<file path="src/rtl/sdram_cmd_arbiter.sv">
// SDRAM command-bus sequencer/arbiter: holds the bus for init, then grants it to
// auto-refresh, self-refresh, write or read. Self-refresh is built in only with SDRAM_ARB_SREF_EN.
//
// state   | meaning
// --------+---------------------------------------------------
// S_INIT  | power-up init owns the bus, waiting for init_done
// S_ARB   | idle/arbitrating, NOP driven on the bus
// S_AREF  | auto-refresh module granted
// S_SREF  | self-refresh module granted (owns cke)
// S_WRITE | write module granted
// S_READ  | read module granted
module sdram_cmd_arbiter #(
  parameter logic [3:0] CMD_NOP = 4'b0111
) (
  input  logic        sys_clk,
  input  logic        sys_rst_n,
  input  logic        init_done,
  input  logic [3:0]  init_cmd,
  input  logic [1:0]  init_ba,
  input  logic [11:0] init_addr,
  input  logic        aref_req,
  input  logic        aref_done,
  input  logic [3:0]  aref_cmd,
  input  logic [1:0]  aref_ba,
  input  logic [11:0] aref_addr,
  input  logic        sref_req,
  input  logic        sref_done,
  input  logic [3:0]  sref_cmd,
  input  logic [1:0]  sref_ba,
  input  logic [11:0] sref_addr,
  input  logic        sref_cke,
  input  logic        wr_req,
  input  logic        wr_done,
  input  logic [3:0]  wr_cmd,
  input  logic [1:0]  wr_ba,
  input  logic [11:0] wr_addr,
  input  logic        rd_req,
  input  logic        rd_done,
  input  logic [3:0]  rd_cmd,
  input  logic [1:0]  rd_ba,
  input  logic [11:0] rd_addr,
  output logic        aref_en,
  output logic        sref_en,
  output logic        wr_en,
  output logic        rd_en,
  output logic        sdram_cke,
  output logic [3:0]  sdram_cmd,
  output logic [1:0]  sdram_ba,
  output logic [11:0] sdram_addr
);

  typedef enum logic [2:0] {
    S_INIT  = 3'd0,
    S_ARB   = 3'd1,
    S_AREF  = 3'd2,
    S_SREF  = 3'd3,
    S_WRITE = 3'd4,
    S_READ  = 3'd5
  } state_t;

  state_t state, state_nxt;
  logic   last_rw;  // 1: write was served last, 0: read

  always_ff @(posedge sys_clk or negedge sys_rst_n) begin
    if (!sys_rst_n) begin
      state   <= S_INIT;
      last_rw <= 1'b0;
    end else begin
      state <= state_nxt;
      if (state == S_ARB && state_nxt == S_WRITE)
        last_rw <= 1'b1;
      else if (state == S_ARB && state_nxt == S_READ)
        last_rw <= 1'b0;
    end
  end

  always_comb begin
    state_nxt = state;
    case (state)
      S_INIT: if (init_done) state_nxt = S_ARB;
      S_ARB: begin
        if (aref_req)
          state_nxt = S_AREF;
`ifdef SDRAM_ARB_SREF_EN
        else if (sref_req)
          state_nxt = S_SREF;
`endif
        else if (wr_req && rd_req)
          state_nxt = last_rw ? S_READ : S_WRITE;
        else if (wr_req)
          state_nxt = S_WRITE;
        else if (rd_req)
          state_nxt = S_READ;
      end
      S_AREF:  if (aref_done) state_nxt = S_ARB;
`ifdef SDRAM_ARB_SREF_EN
      S_SREF:  if (sref_done) state_nxt = S_ARB;
`endif
      S_WRITE: if (wr_done)   state_nxt = S_ARB;
      S_READ:  if (rd_done)   state_nxt = S_ARB;
      default: state_nxt = S_INIT;
    endcase
  end

  assign aref_en = (state == S_AREF);
  assign wr_en   = (state == S_WRITE);
  assign rd_en   = (state == S_READ);

`ifdef SDRAM_ARB_SREF_EN
  assign sref_en   = (state == S_SREF);
  assign sdram_cke = (state == S_SREF) ? sref_cke : 1'b1;
`else
  // Self-refresh pins kept for pin compatibility only.
  logic unused_sref;
  assign unused_sref = ^{sref_req, sref_done, sref_cmd, sref_ba, sref_addr, sref_cke};
  assign sref_en     = 1'b0;
  assign sdram_cke   = 1'b1;
`endif

  always_comb begin
    sdram_cmd  = CMD_NOP;
    sdram_ba   = 2'b00;
    sdram_addr = 12'h000;
    case (state)
      S_INIT:  begin sdram_cmd = init_cmd; sdram_ba = init_ba; sdram_addr = init_addr; end
      S_AREF:  begin sdram_cmd = aref_cmd; sdram_ba = aref_ba; sdram_addr = aref_addr; end
`ifdef SDRAM_ARB_SREF_EN
      S_SREF:  begin sdram_cmd = sref_cmd; sdram_ba = sref_ba; sdram_addr = sref_addr; end
`endif
      S_WRITE: begin sdram_cmd = wr_cmd;   sdram_ba = wr_ba;   sdram_addr = wr_addr;   end
      S_READ:  begin sdram_cmd = rd_cmd;   sdram_ba = rd_ba;   sdram_addr = rd_addr;   end
      default: ;
    endcase
  end

endmodule

</file>
<file path="config.mk">
export PLATFORM = ihp-sg13g2
export DESIGN_NAME = sdram_cmd_arbiter
export DESIGN_NICKNAME = d
export VERILOG_FILES = /design/src/rtl/sdram_cmd_arbiter.sv
export SDC_FILE = /design/constraint.sdc
export NUM_CORES = 1
export LEC_CHECK = 0
export BUFFER_PORTS_ARGS = -buffer_cell sg13g2_buf_2
export CORE_AREA = 30 30 95 98
export CTS_BUF_LIST = sg13g2_buf_8
export CTS_CLUSTER_SIZE = 4
export DETAILED_ROUTE_END_ITERATION = 10
export DIE_AREA = 0 0 125 128
export PLACE_DENSITY_LB_ADDON = 0.3
export SYNTH_ARGS = -nofsm -noshare
export SYNTH_HDL_FRONTEND = slang
export SYNTH_SLANG_ARGS = --single-unit
</file>
<file path="constraint.sdc">
create_clock -name sys_clk -period 1.2 [get_ports sys_clk]
set_input_delay 0.06 -clock sys_clk [delete_from_list [all_inputs] [get_ports sys_clk]]
set_output_delay 0.06 -clock sys_clk [all_outputs]
set_load 0.005 [all_outputs]
</file>
## After elaboration in Yosys (flattened, before gate mapping)

Index checks and enable logic that the tools add are counted.

- Eq/ne operators: 6
- Multiplexer cells: 15
- Reduce and logical (&&, ||, !) cells: 5

Operators by type and width:

| operator | number |
|---|---|
| 12-bit case mux with 4 select lines | 1 |
| 3-bit 2-to-1 mux | 8 |
| 4-bit case mux with 4 select lines | 1 |
| 3-bit case mux with 5 select lines | 1 |
| 3-bit equality test, second input constant | 4 |
| 2-bit case mux with 4 select lines | 1 |
| 3-bit by 1-bit equality test with 1-bit output, second input constant | 1 |
| 3-bit by 2-bit equality test with 1-bit output, second input constant | 1 |
| 1-bit logical AND | 3 |
| 3-bit logical NOT | 1 |
| 1-bit 2-to-1 mux | 3 |
| 2-bit nonzero test | 1 |

- Register bits after elaboration: 4
- Output and inout port bits: 23
- Word-level logic and storage cells: 28

## Logic depth before layout (Yosys ltp)

Gate-level depths: netlist of run 1.

- Depth after elaboration: 9
- Depth in mapped cells: 5
- Gate-level depth less buffers: 3

## Worst setup path after synthesis of run 1

Ideal clock, no wire load.

- Path type: register to output
- Start point: reg state[2]
- End point: out sdram_addr[10]
- Arrival time: 664 ps
- Setup slack: 476 ps
- Stages on the path, launching flop included: 6
- Path through: dfrbpq_1 buf_8 buf_4 mux2_1 a22oi_1 o21ai_1

- Longest elaborated chain between the ends: 2
- Elaborated cells on any way between the ends: 5

RTL lines:

| item | RTL line | source |
|---|---|---|
| start, declared | 61 | `state_t state, state_nxt;` |
| start signal, assigned | 69 | `state <= state_nxt;` |
| 3-bit equality test (tied with other cells) | 124 | `case (state)` |
| 12-bit case mux with 4 select lines (*) | 124 |  |
| end, declared | 49 | `output logic [11:0] sdram_addr` |

Every way passes the cells marked *; elsewhere a longest branch is shown, timed or not.

## Worst setup path after layout of run 1

- Start point: reg state[2]
- End point: out sdram_addr[6]

Same word-level chain as after synthesis.

==> qor.txt, run 1 <==
Syn_nets = 240
Worst setup startpoint = state[2]
Vias per inst = 5.06
Clock-pin slew on the worst setup and hold paths = 20 ps
Setup Crit Path Kind = reg2out
Leakage = 0.114 uW
Via count = 1240
Min Clock Period, post-route = 1090 ps
First-pass GRT wire length = 9270 um
Die H = 128 um
Synthesized area = 1590 um2
Slew Viols, Final = 0
Post-CTS setup buffer count = 0
DP Wirelength = 6290 um
Synth unique cells = 23
Unrepaired setup endpoints after global routing = false
Area grow syn2layout = 58.3%
FF-to-FF path depth = 5
Share of post-route cells with drive strength above 1 = 44.1%
Worst setup SP type = register
Fin. Hold Viols = 0
Worst reg2reg setup slack = 260 ps
Fmax = 915 MHz
Layout Nets = 349
Initial antenna violation count = 0
Max Cap Viol = 0
Clk buf depth = 2
CP peak stage delay = 250 ps
Die ar. = 16000 um2
Clock Sinks = 4
Fillers = 264
Hold WS = 136 ps
Average size of a mapped cell = 11.5 um2
CTS Hold Bufs = 0
Power per cell area = 777 nW/um2
Hold Crit Class = in2async
Input/output buffers = 101
Peak VDD IR = 5860 uV
CP bufs+invs = 2
Critical path cell sequence = buf_1 > mux2_1 > a22oi_1 > o21ai_1 > buf_2
CP max stage cell = dfrbpq_1
DRC errors left = 0
H-tree depth = 1
# resized after CTS = 0
Mean routed wirelength per cell = 27.8 um
Core Region = 4130 um2
Iter 0 DRT Violations = 85
CTS root buffer = buf_8
RR Startpoint = state[2]
WP data required = 1140 ps
ANT nets after route = 0
CTS tree = done
Final setup vio count = 0
Starting density of the core = 38.4%
Seq/Total Area, Yosys = 12.3%
First-pass DRT Iterations = 4
Synthesized flop and latch total = 4
Inst Count DP = 242
Largest net degree at the start of global routing = 9
Status = completed
Clock skew = 0.368 ps
Synthesis Warnings = 1
Global Route Usage Sum = 5.53%
# rows = 17
Worst skew pair latency = 120 ps
GR Overflow Total = 0
Mapped Cells = 138
Critical Path Sink = sdram_addr[6]
Setup TNS = 0 ps
IO Count = 125
Horiz. Die Dim = 125 um
CP Capture Type = primary output
FF-to-FF End = state[0]
CP arrival = 1030 ps
CTS Buf Count = 3
Slew @ Worst Pin = 177 ps
Max FO, Critical Path = 8
Post-Layout Cell Count = 245
Number of global-route vias before repair = 1187
Antenna Diode Count = 0
Tcrit/Tclk final = 91.1%
Slew headroom = 92.9%
Cell depth of the worst setup path = 5
Well-tap cell count = 0
GP Congestion = 0.631
Routed WL = 6800 um
Worst path top cell family by delay = buffers and inverters
Max-fanout violation count = 0
where the power goes:
| group | total [uW] | internal, uW | switching (uW) |
|---|---|---|---|
| Combinational | 1400 | 710 | 691 |
| Sequential | 322 | 269 | 52.9 |
| Clock | 229 | 183 | 46.0 |
synthesized netlist by cell type:
cell,number,share of area [%]
and2_1,1,0.57
nor2b_1,21,12
dfrbpq_1,4,12
buf_8,4,5.9
and4_1,1,0.91
a221oi_1,3,2.7
buf_2,3,1.7
buf_1,3,1.4
tiehi,1,0.46
a22oi_1,18,12
tielo,1,0.46
nand3_1,1,0.57
buf_4,2,1.8
or2_1,2,1.1
nor2b_2,2,1.6
a21oi_1,4,2.3
mux2_1,16,18
nor2_1,8,3.7
nand3b_1,1,0.80
inv_1,22,7.5
nand2_1,1,0.46
nor2_2,1,0.69
o21ai_1,18,10
cells by family (layout without fill, tap and decap cells):
kind of cell / after synthesis / in the layout / synth area share, %
muxes: 16 / 16 / 18.3
and+or+nand+nor: 39 / 39 / 22.4
DFF: 4 / 4 / 12.3
other: 2 / 2 / 0.915
buffers and inverters: 34 / 141 / 18.4
AOI/OAI and AO/OA: 43 / 43 / 27.6
routing by layer:
metal | wire length (um) | global-route usage [%] | vias up | part of all wire [%]
Metal5 | 0 | 0 | - | 0
Metal4 | 82 | 0 | 0 | 1.2
Metal3 | 3420 | 9.38 | 18 | 50
Metal2 | 3300 | 13.2 | 538 | 49
Metal1 | - | - | 684 | -
sequential cells by signal (all words and copies together) (netlist names):
name,count
state,3
last_rw,1
layout by cell type, fill, tap and decap left out, drive strengths merged:
cell type / n
a21oi: 4
or2: 2
inv: 22
nor2b: 23
a22oi: 18
and4: 1
a221oi: 3
tiehi: 1
o21ai: 18
nand3: 1
buf: 119
and2: 1
mux2: 16
tielo: 1
nand3b: 1
nor2: 9
nand2: 1
dfrbpq: 4
layout make-up:
class                           count  area [um2]  share of cell area, %
Timing Repair Buffer              116        1030                   40.9
Multi-Input combinational cell     98        1090                   43.2
Tie cell                            2        14.5                  0.578
Inverter                           22         120                   4.77
Sequential cell                     4         196                   7.80
Clock buffer                        3        70.8                   2.82
worst min path at each step:
stage,startpoint,to,cells past startpoint
CTS,wr_req,last_rw,3
finish,sys_rst_n,last_rw,1
detailed placement,wr_req,last_rw,3
floorplan,sys_rst_n,last_rw,0
global route,sys_rst_n,last_rw,1
global placement,wr_req,last_rw,3
stage by stage:
step                area [um2]  utilization (%)  worst slack (ps)  total power [uW]
floorplan                 1590                -               476              1250
global placement          2440             59.1               234              1710
detailed placement        2440             59.1               232              1720
CTS                       2510             60.8              98.9              1960
global route              2510             60.8              10.8              2100
finish                    2510             60.8               107              1950
Note: power is estimated with default switching activity, not from simulation.
==> inputs of run 2 (changes only) <==
--- a/config.mk
+++ b/config.mk
@@ -12,6 +12,7 @@
 export DETAILED_ROUTE_END_ITERATION = 10
 export DIE_AREA = 0 0 125 128
 export PLACE_DENSITY_LB_ADDON = 0.3
+export SETUP_SLACK_MARGIN = 0.4
 export SYNTH_ARGS = -nofsm -noshare
 export SYNTH_HDL_FRONTEND = slang
 export SYNTH_SLANG_ARGS = --single-unit
==> constraint.sdc (replaced) <==
create_clock -name sys_clk -period 1.35 [get_ports sys_clk]
set_input_delay 0.0675 -clock sys_clk [delete_from_list [all_inputs] [get_ports sys_clk]]
set_output_delay 0.0675 -clock sys_clk [all_outputs]
set_load 0.005 [all_outputs]
==> run 2 against run 1 <==
Compared with the run above:
- non-clock buffer count grew 13
- global-route usage grew 0.33 points
- power grew 8.4%
- utilization grew 7.9 points
- largest power group unchanged
==> qor.txt, run 2 (same netlist as run 1, synthesis figures left out) <==
Number of global-route vias before repair = 1283 (+8.1%)
CTS tree = done
CTS Hold Bufs = 0 (unchanged)
Setup WS post-layout = 355 ps (+248 ps)
Core Region = 4130 um2 (unchanged)
CP arrival = 930 ps (-100 ps)
Worst reg2reg setup slack = 540 ps (+280 ps)
Largest register FFs = 3 (unchanged)
Max Cap Viol = 0 (unchanged)
Post-Layout Cell Count = 258 (+5.3%)
Commonest non-fill, non-tap cell in the layout = buf_2
FF-to-FF End = state[0]
Sw Share = 37.1% (-3.4 points)
CTS Buf Count = 3 (unchanged)
Slew @ Worst Pin = 138 ps (-38.9 ps)
First-pass DRT Iterations = 4 (unchanged)
Unrepaired setup endpoints after global routing = true
CP Capture Type = primary output
WHS Endpoint = state[1]
GRT busiest layer = Metal2
Hold Crit Class = in2reg
Final setup vio count = 0 (unchanged)
FF-to-FF path depth = 4 (-1)
GR Overflow Total = 0 (unchanged)
Clock Sinks = 4 (unchanged)
Mean routed wirelength per cell = 28.6 um (+3.1%)
H-tree depth = 1 (unchanged)
P_int = 1330 uW (+15%)
Grt Metal2 use = 14.4% (+1.1 points)
Initial antenna violation count = 0 (unchanged)
Vias per inst = 5.00 (-1.3%)
Max-fanout violation count = 0 (unchanged)
Largest net degree at the start of global routing = 9 (unchanged)
Inst Count DP = 243 (+0.41%)
First-pass GRT wire length = 9910 um (+7.0%)
Iter 0 DRT Violations = 75 (-12%)
Fin. Hold Viols = 0 (unchanged)
IO Count = 125 (unchanged)
Metal3 Use GR = 9.66% (+0.29 points)
Share of total power in combinational logic = 76.6% (+4.8 points)
Tcrit/Tclk final = 73.7%
Sw power = 786 uW (-0.57%)
Antenna Diode Count = 0 (unchanged)
Slew headroom = 94.5% (+1.6 points)
Hold depth = 3
Worst setup SP type = register
Starting density of the core = 38.4% (unchanged)
Total power = 2120 uW (+8.4%)
Biggest register = state
Area grow syn2layout = 78.9%
RR Startpoint = state[0]
Layout Nets = 362 (+3.7%)
Fmax = 1000 MHz
Die ar. = 16000 um2 (unchanged)
Die H = 128 um (unchanged)
WP data required = 1280 ps (+140 ps)
DP Wirelength = 6320 um (+0.37%)
Metal4 usage = 0% (unchanged)
Clock power frac = 9.8% (-1.9 points)
Global Route Usage Sum = 5.86% (+0.33 points)
Max FO, Critical Path = 5 (-3)
Status = completed
Share of post-route cells with drive strength above 1 = 51.6% (+7.5 points)
CTS root buffer = buf_8
Fillers = 232 (-12%)
Largest registers = state: 3 flops, last_rw: 1 flops
Clock-pin slew on the worst setup and hold paths = 20 ps (about the same)
Horiz. Die Dim = 125 um (unchanged)
Design area = 2840 um2 (+13%)
Hold_sp = aref_req
Well-tap cell count = 0 (unchanged)
Routed WL = 7390 um (+8.6%)
# rows = 17 (unchanged)
Setup Crit Path Kind = reg2out
DP Area = 2450 um2 (+0.45%)
Worst skew pair latency = 120 ps (about the same)
Reg power frac = 13.6% (-2.9 points)
GP Congestion = 0.634 (+0.62%)
Clk buf depth = 2 (unchanged)
Leakage = 0.105 uW (-8.0%)
Clock skew = 0.567 ps (+0.199 ps)
ANT nets after route = 0 (unchanged)
Slew Viols, Final = 0 (unchanged)
DRC errors left = 0 (unchanged)
Power per cell area = 745 nW/um2 (-4.0%)
Via count = 1289 (+4.0%)
Most frequent cells in the layout = buf_2, inv_1, nor2b_1, a22oi_1, o21ai_1
Setup TNS = 0 ps (unchanged)
Peak VDD IR = 8760 uV (+49%)
Min Clock Period, post-route = 995 ps
Input/output buffers = 101 (unchanged)
Post-place setup slack = 349 ps (+117 ps)
==> run 2: cell count changes in the layout (fill, tap and decap cells not counted) <==
cell	previous run	this run
buf_16	0	1
buf_2	102	107
nor2_1	8	6
nor2b_1	21	18
dfrbpq_1	4	1
nor2b_2	2	5
buf_8	3	12
buf_1	14	10
nor2_2	1	3
dfrbpq_2	0	3
buf_4	0	2
==> run 2: per-stage QoR <==
step | utilization (%) | hold slack [ps]
2_1_floorplan | - | 165
3_3_place_gp | 59.4 | 260
3_5_place_dp | 59.4 | 261
4_1_cts | 64.8 | 139
5_1_grt | 68.7 | 145
6_report | 68.7 | 140
==> run 2: power groups by stage <==
stage	Combinational [uW]	Clock [uW]	Sequential [uW]
floorplan	851	0	263
global placement	1260	0	276
detailed placement	1270	0	279
CTS	1430	207	290
global route	1750	217	295
finish	1620	207	287
==> run 2: layout make-up <==
type | instances | area [um2] | share of cell area (%)
Sequential cell | 4 | 201 | 7.09
Multi-Input combinational cell | 98 | 1100 | 38.8
Timing Repair Buffer | 129 | 1330 | 46.8
Clock buffer | 3 | 70.8 | 2.49
Tie cell | 2 | 14.5 | 0.511
Inverter | 22 | 120 | 4.22
==> run 2: critical path: stages (launching register included) <==
cell	delay, ps
dfrbpq_2	210
buf_8	100
buf_1	80
mux2_1	170
a22oi_1	100
o21ai_1	60
buf_2	90
==> run 2: repair_timing <==
item                       4_1_cts  5_1_grt
resized for setup               19       19
setup endpoints to repair       20       21
gates cloned                     0        0
setup buffers                    7        5
pin swaps                        1        4
hold endpoints to repair         0        0
==> run 2: metal layers <==
metal   vias up  routed length [um]
Metal1      709                   -
Metal2      563                3900
Metal3       17                3430
Metal4        0                  57
Metal5        -                   0
==> run 2: worst max path at each step <==
stage	depth (start not counted)	from	end
finish	6	state[2]	sdram_addr[2]
global route	6	state[2]	sdram_addr[2]
CTS	6	state[2]	sdram_addr[1]
detailed placement	6	state[2]	sdram_addr[1]
global placement	6	state[2]	sdram_addr[1]
floorplan	5	state[2]	sdram_addr[10]
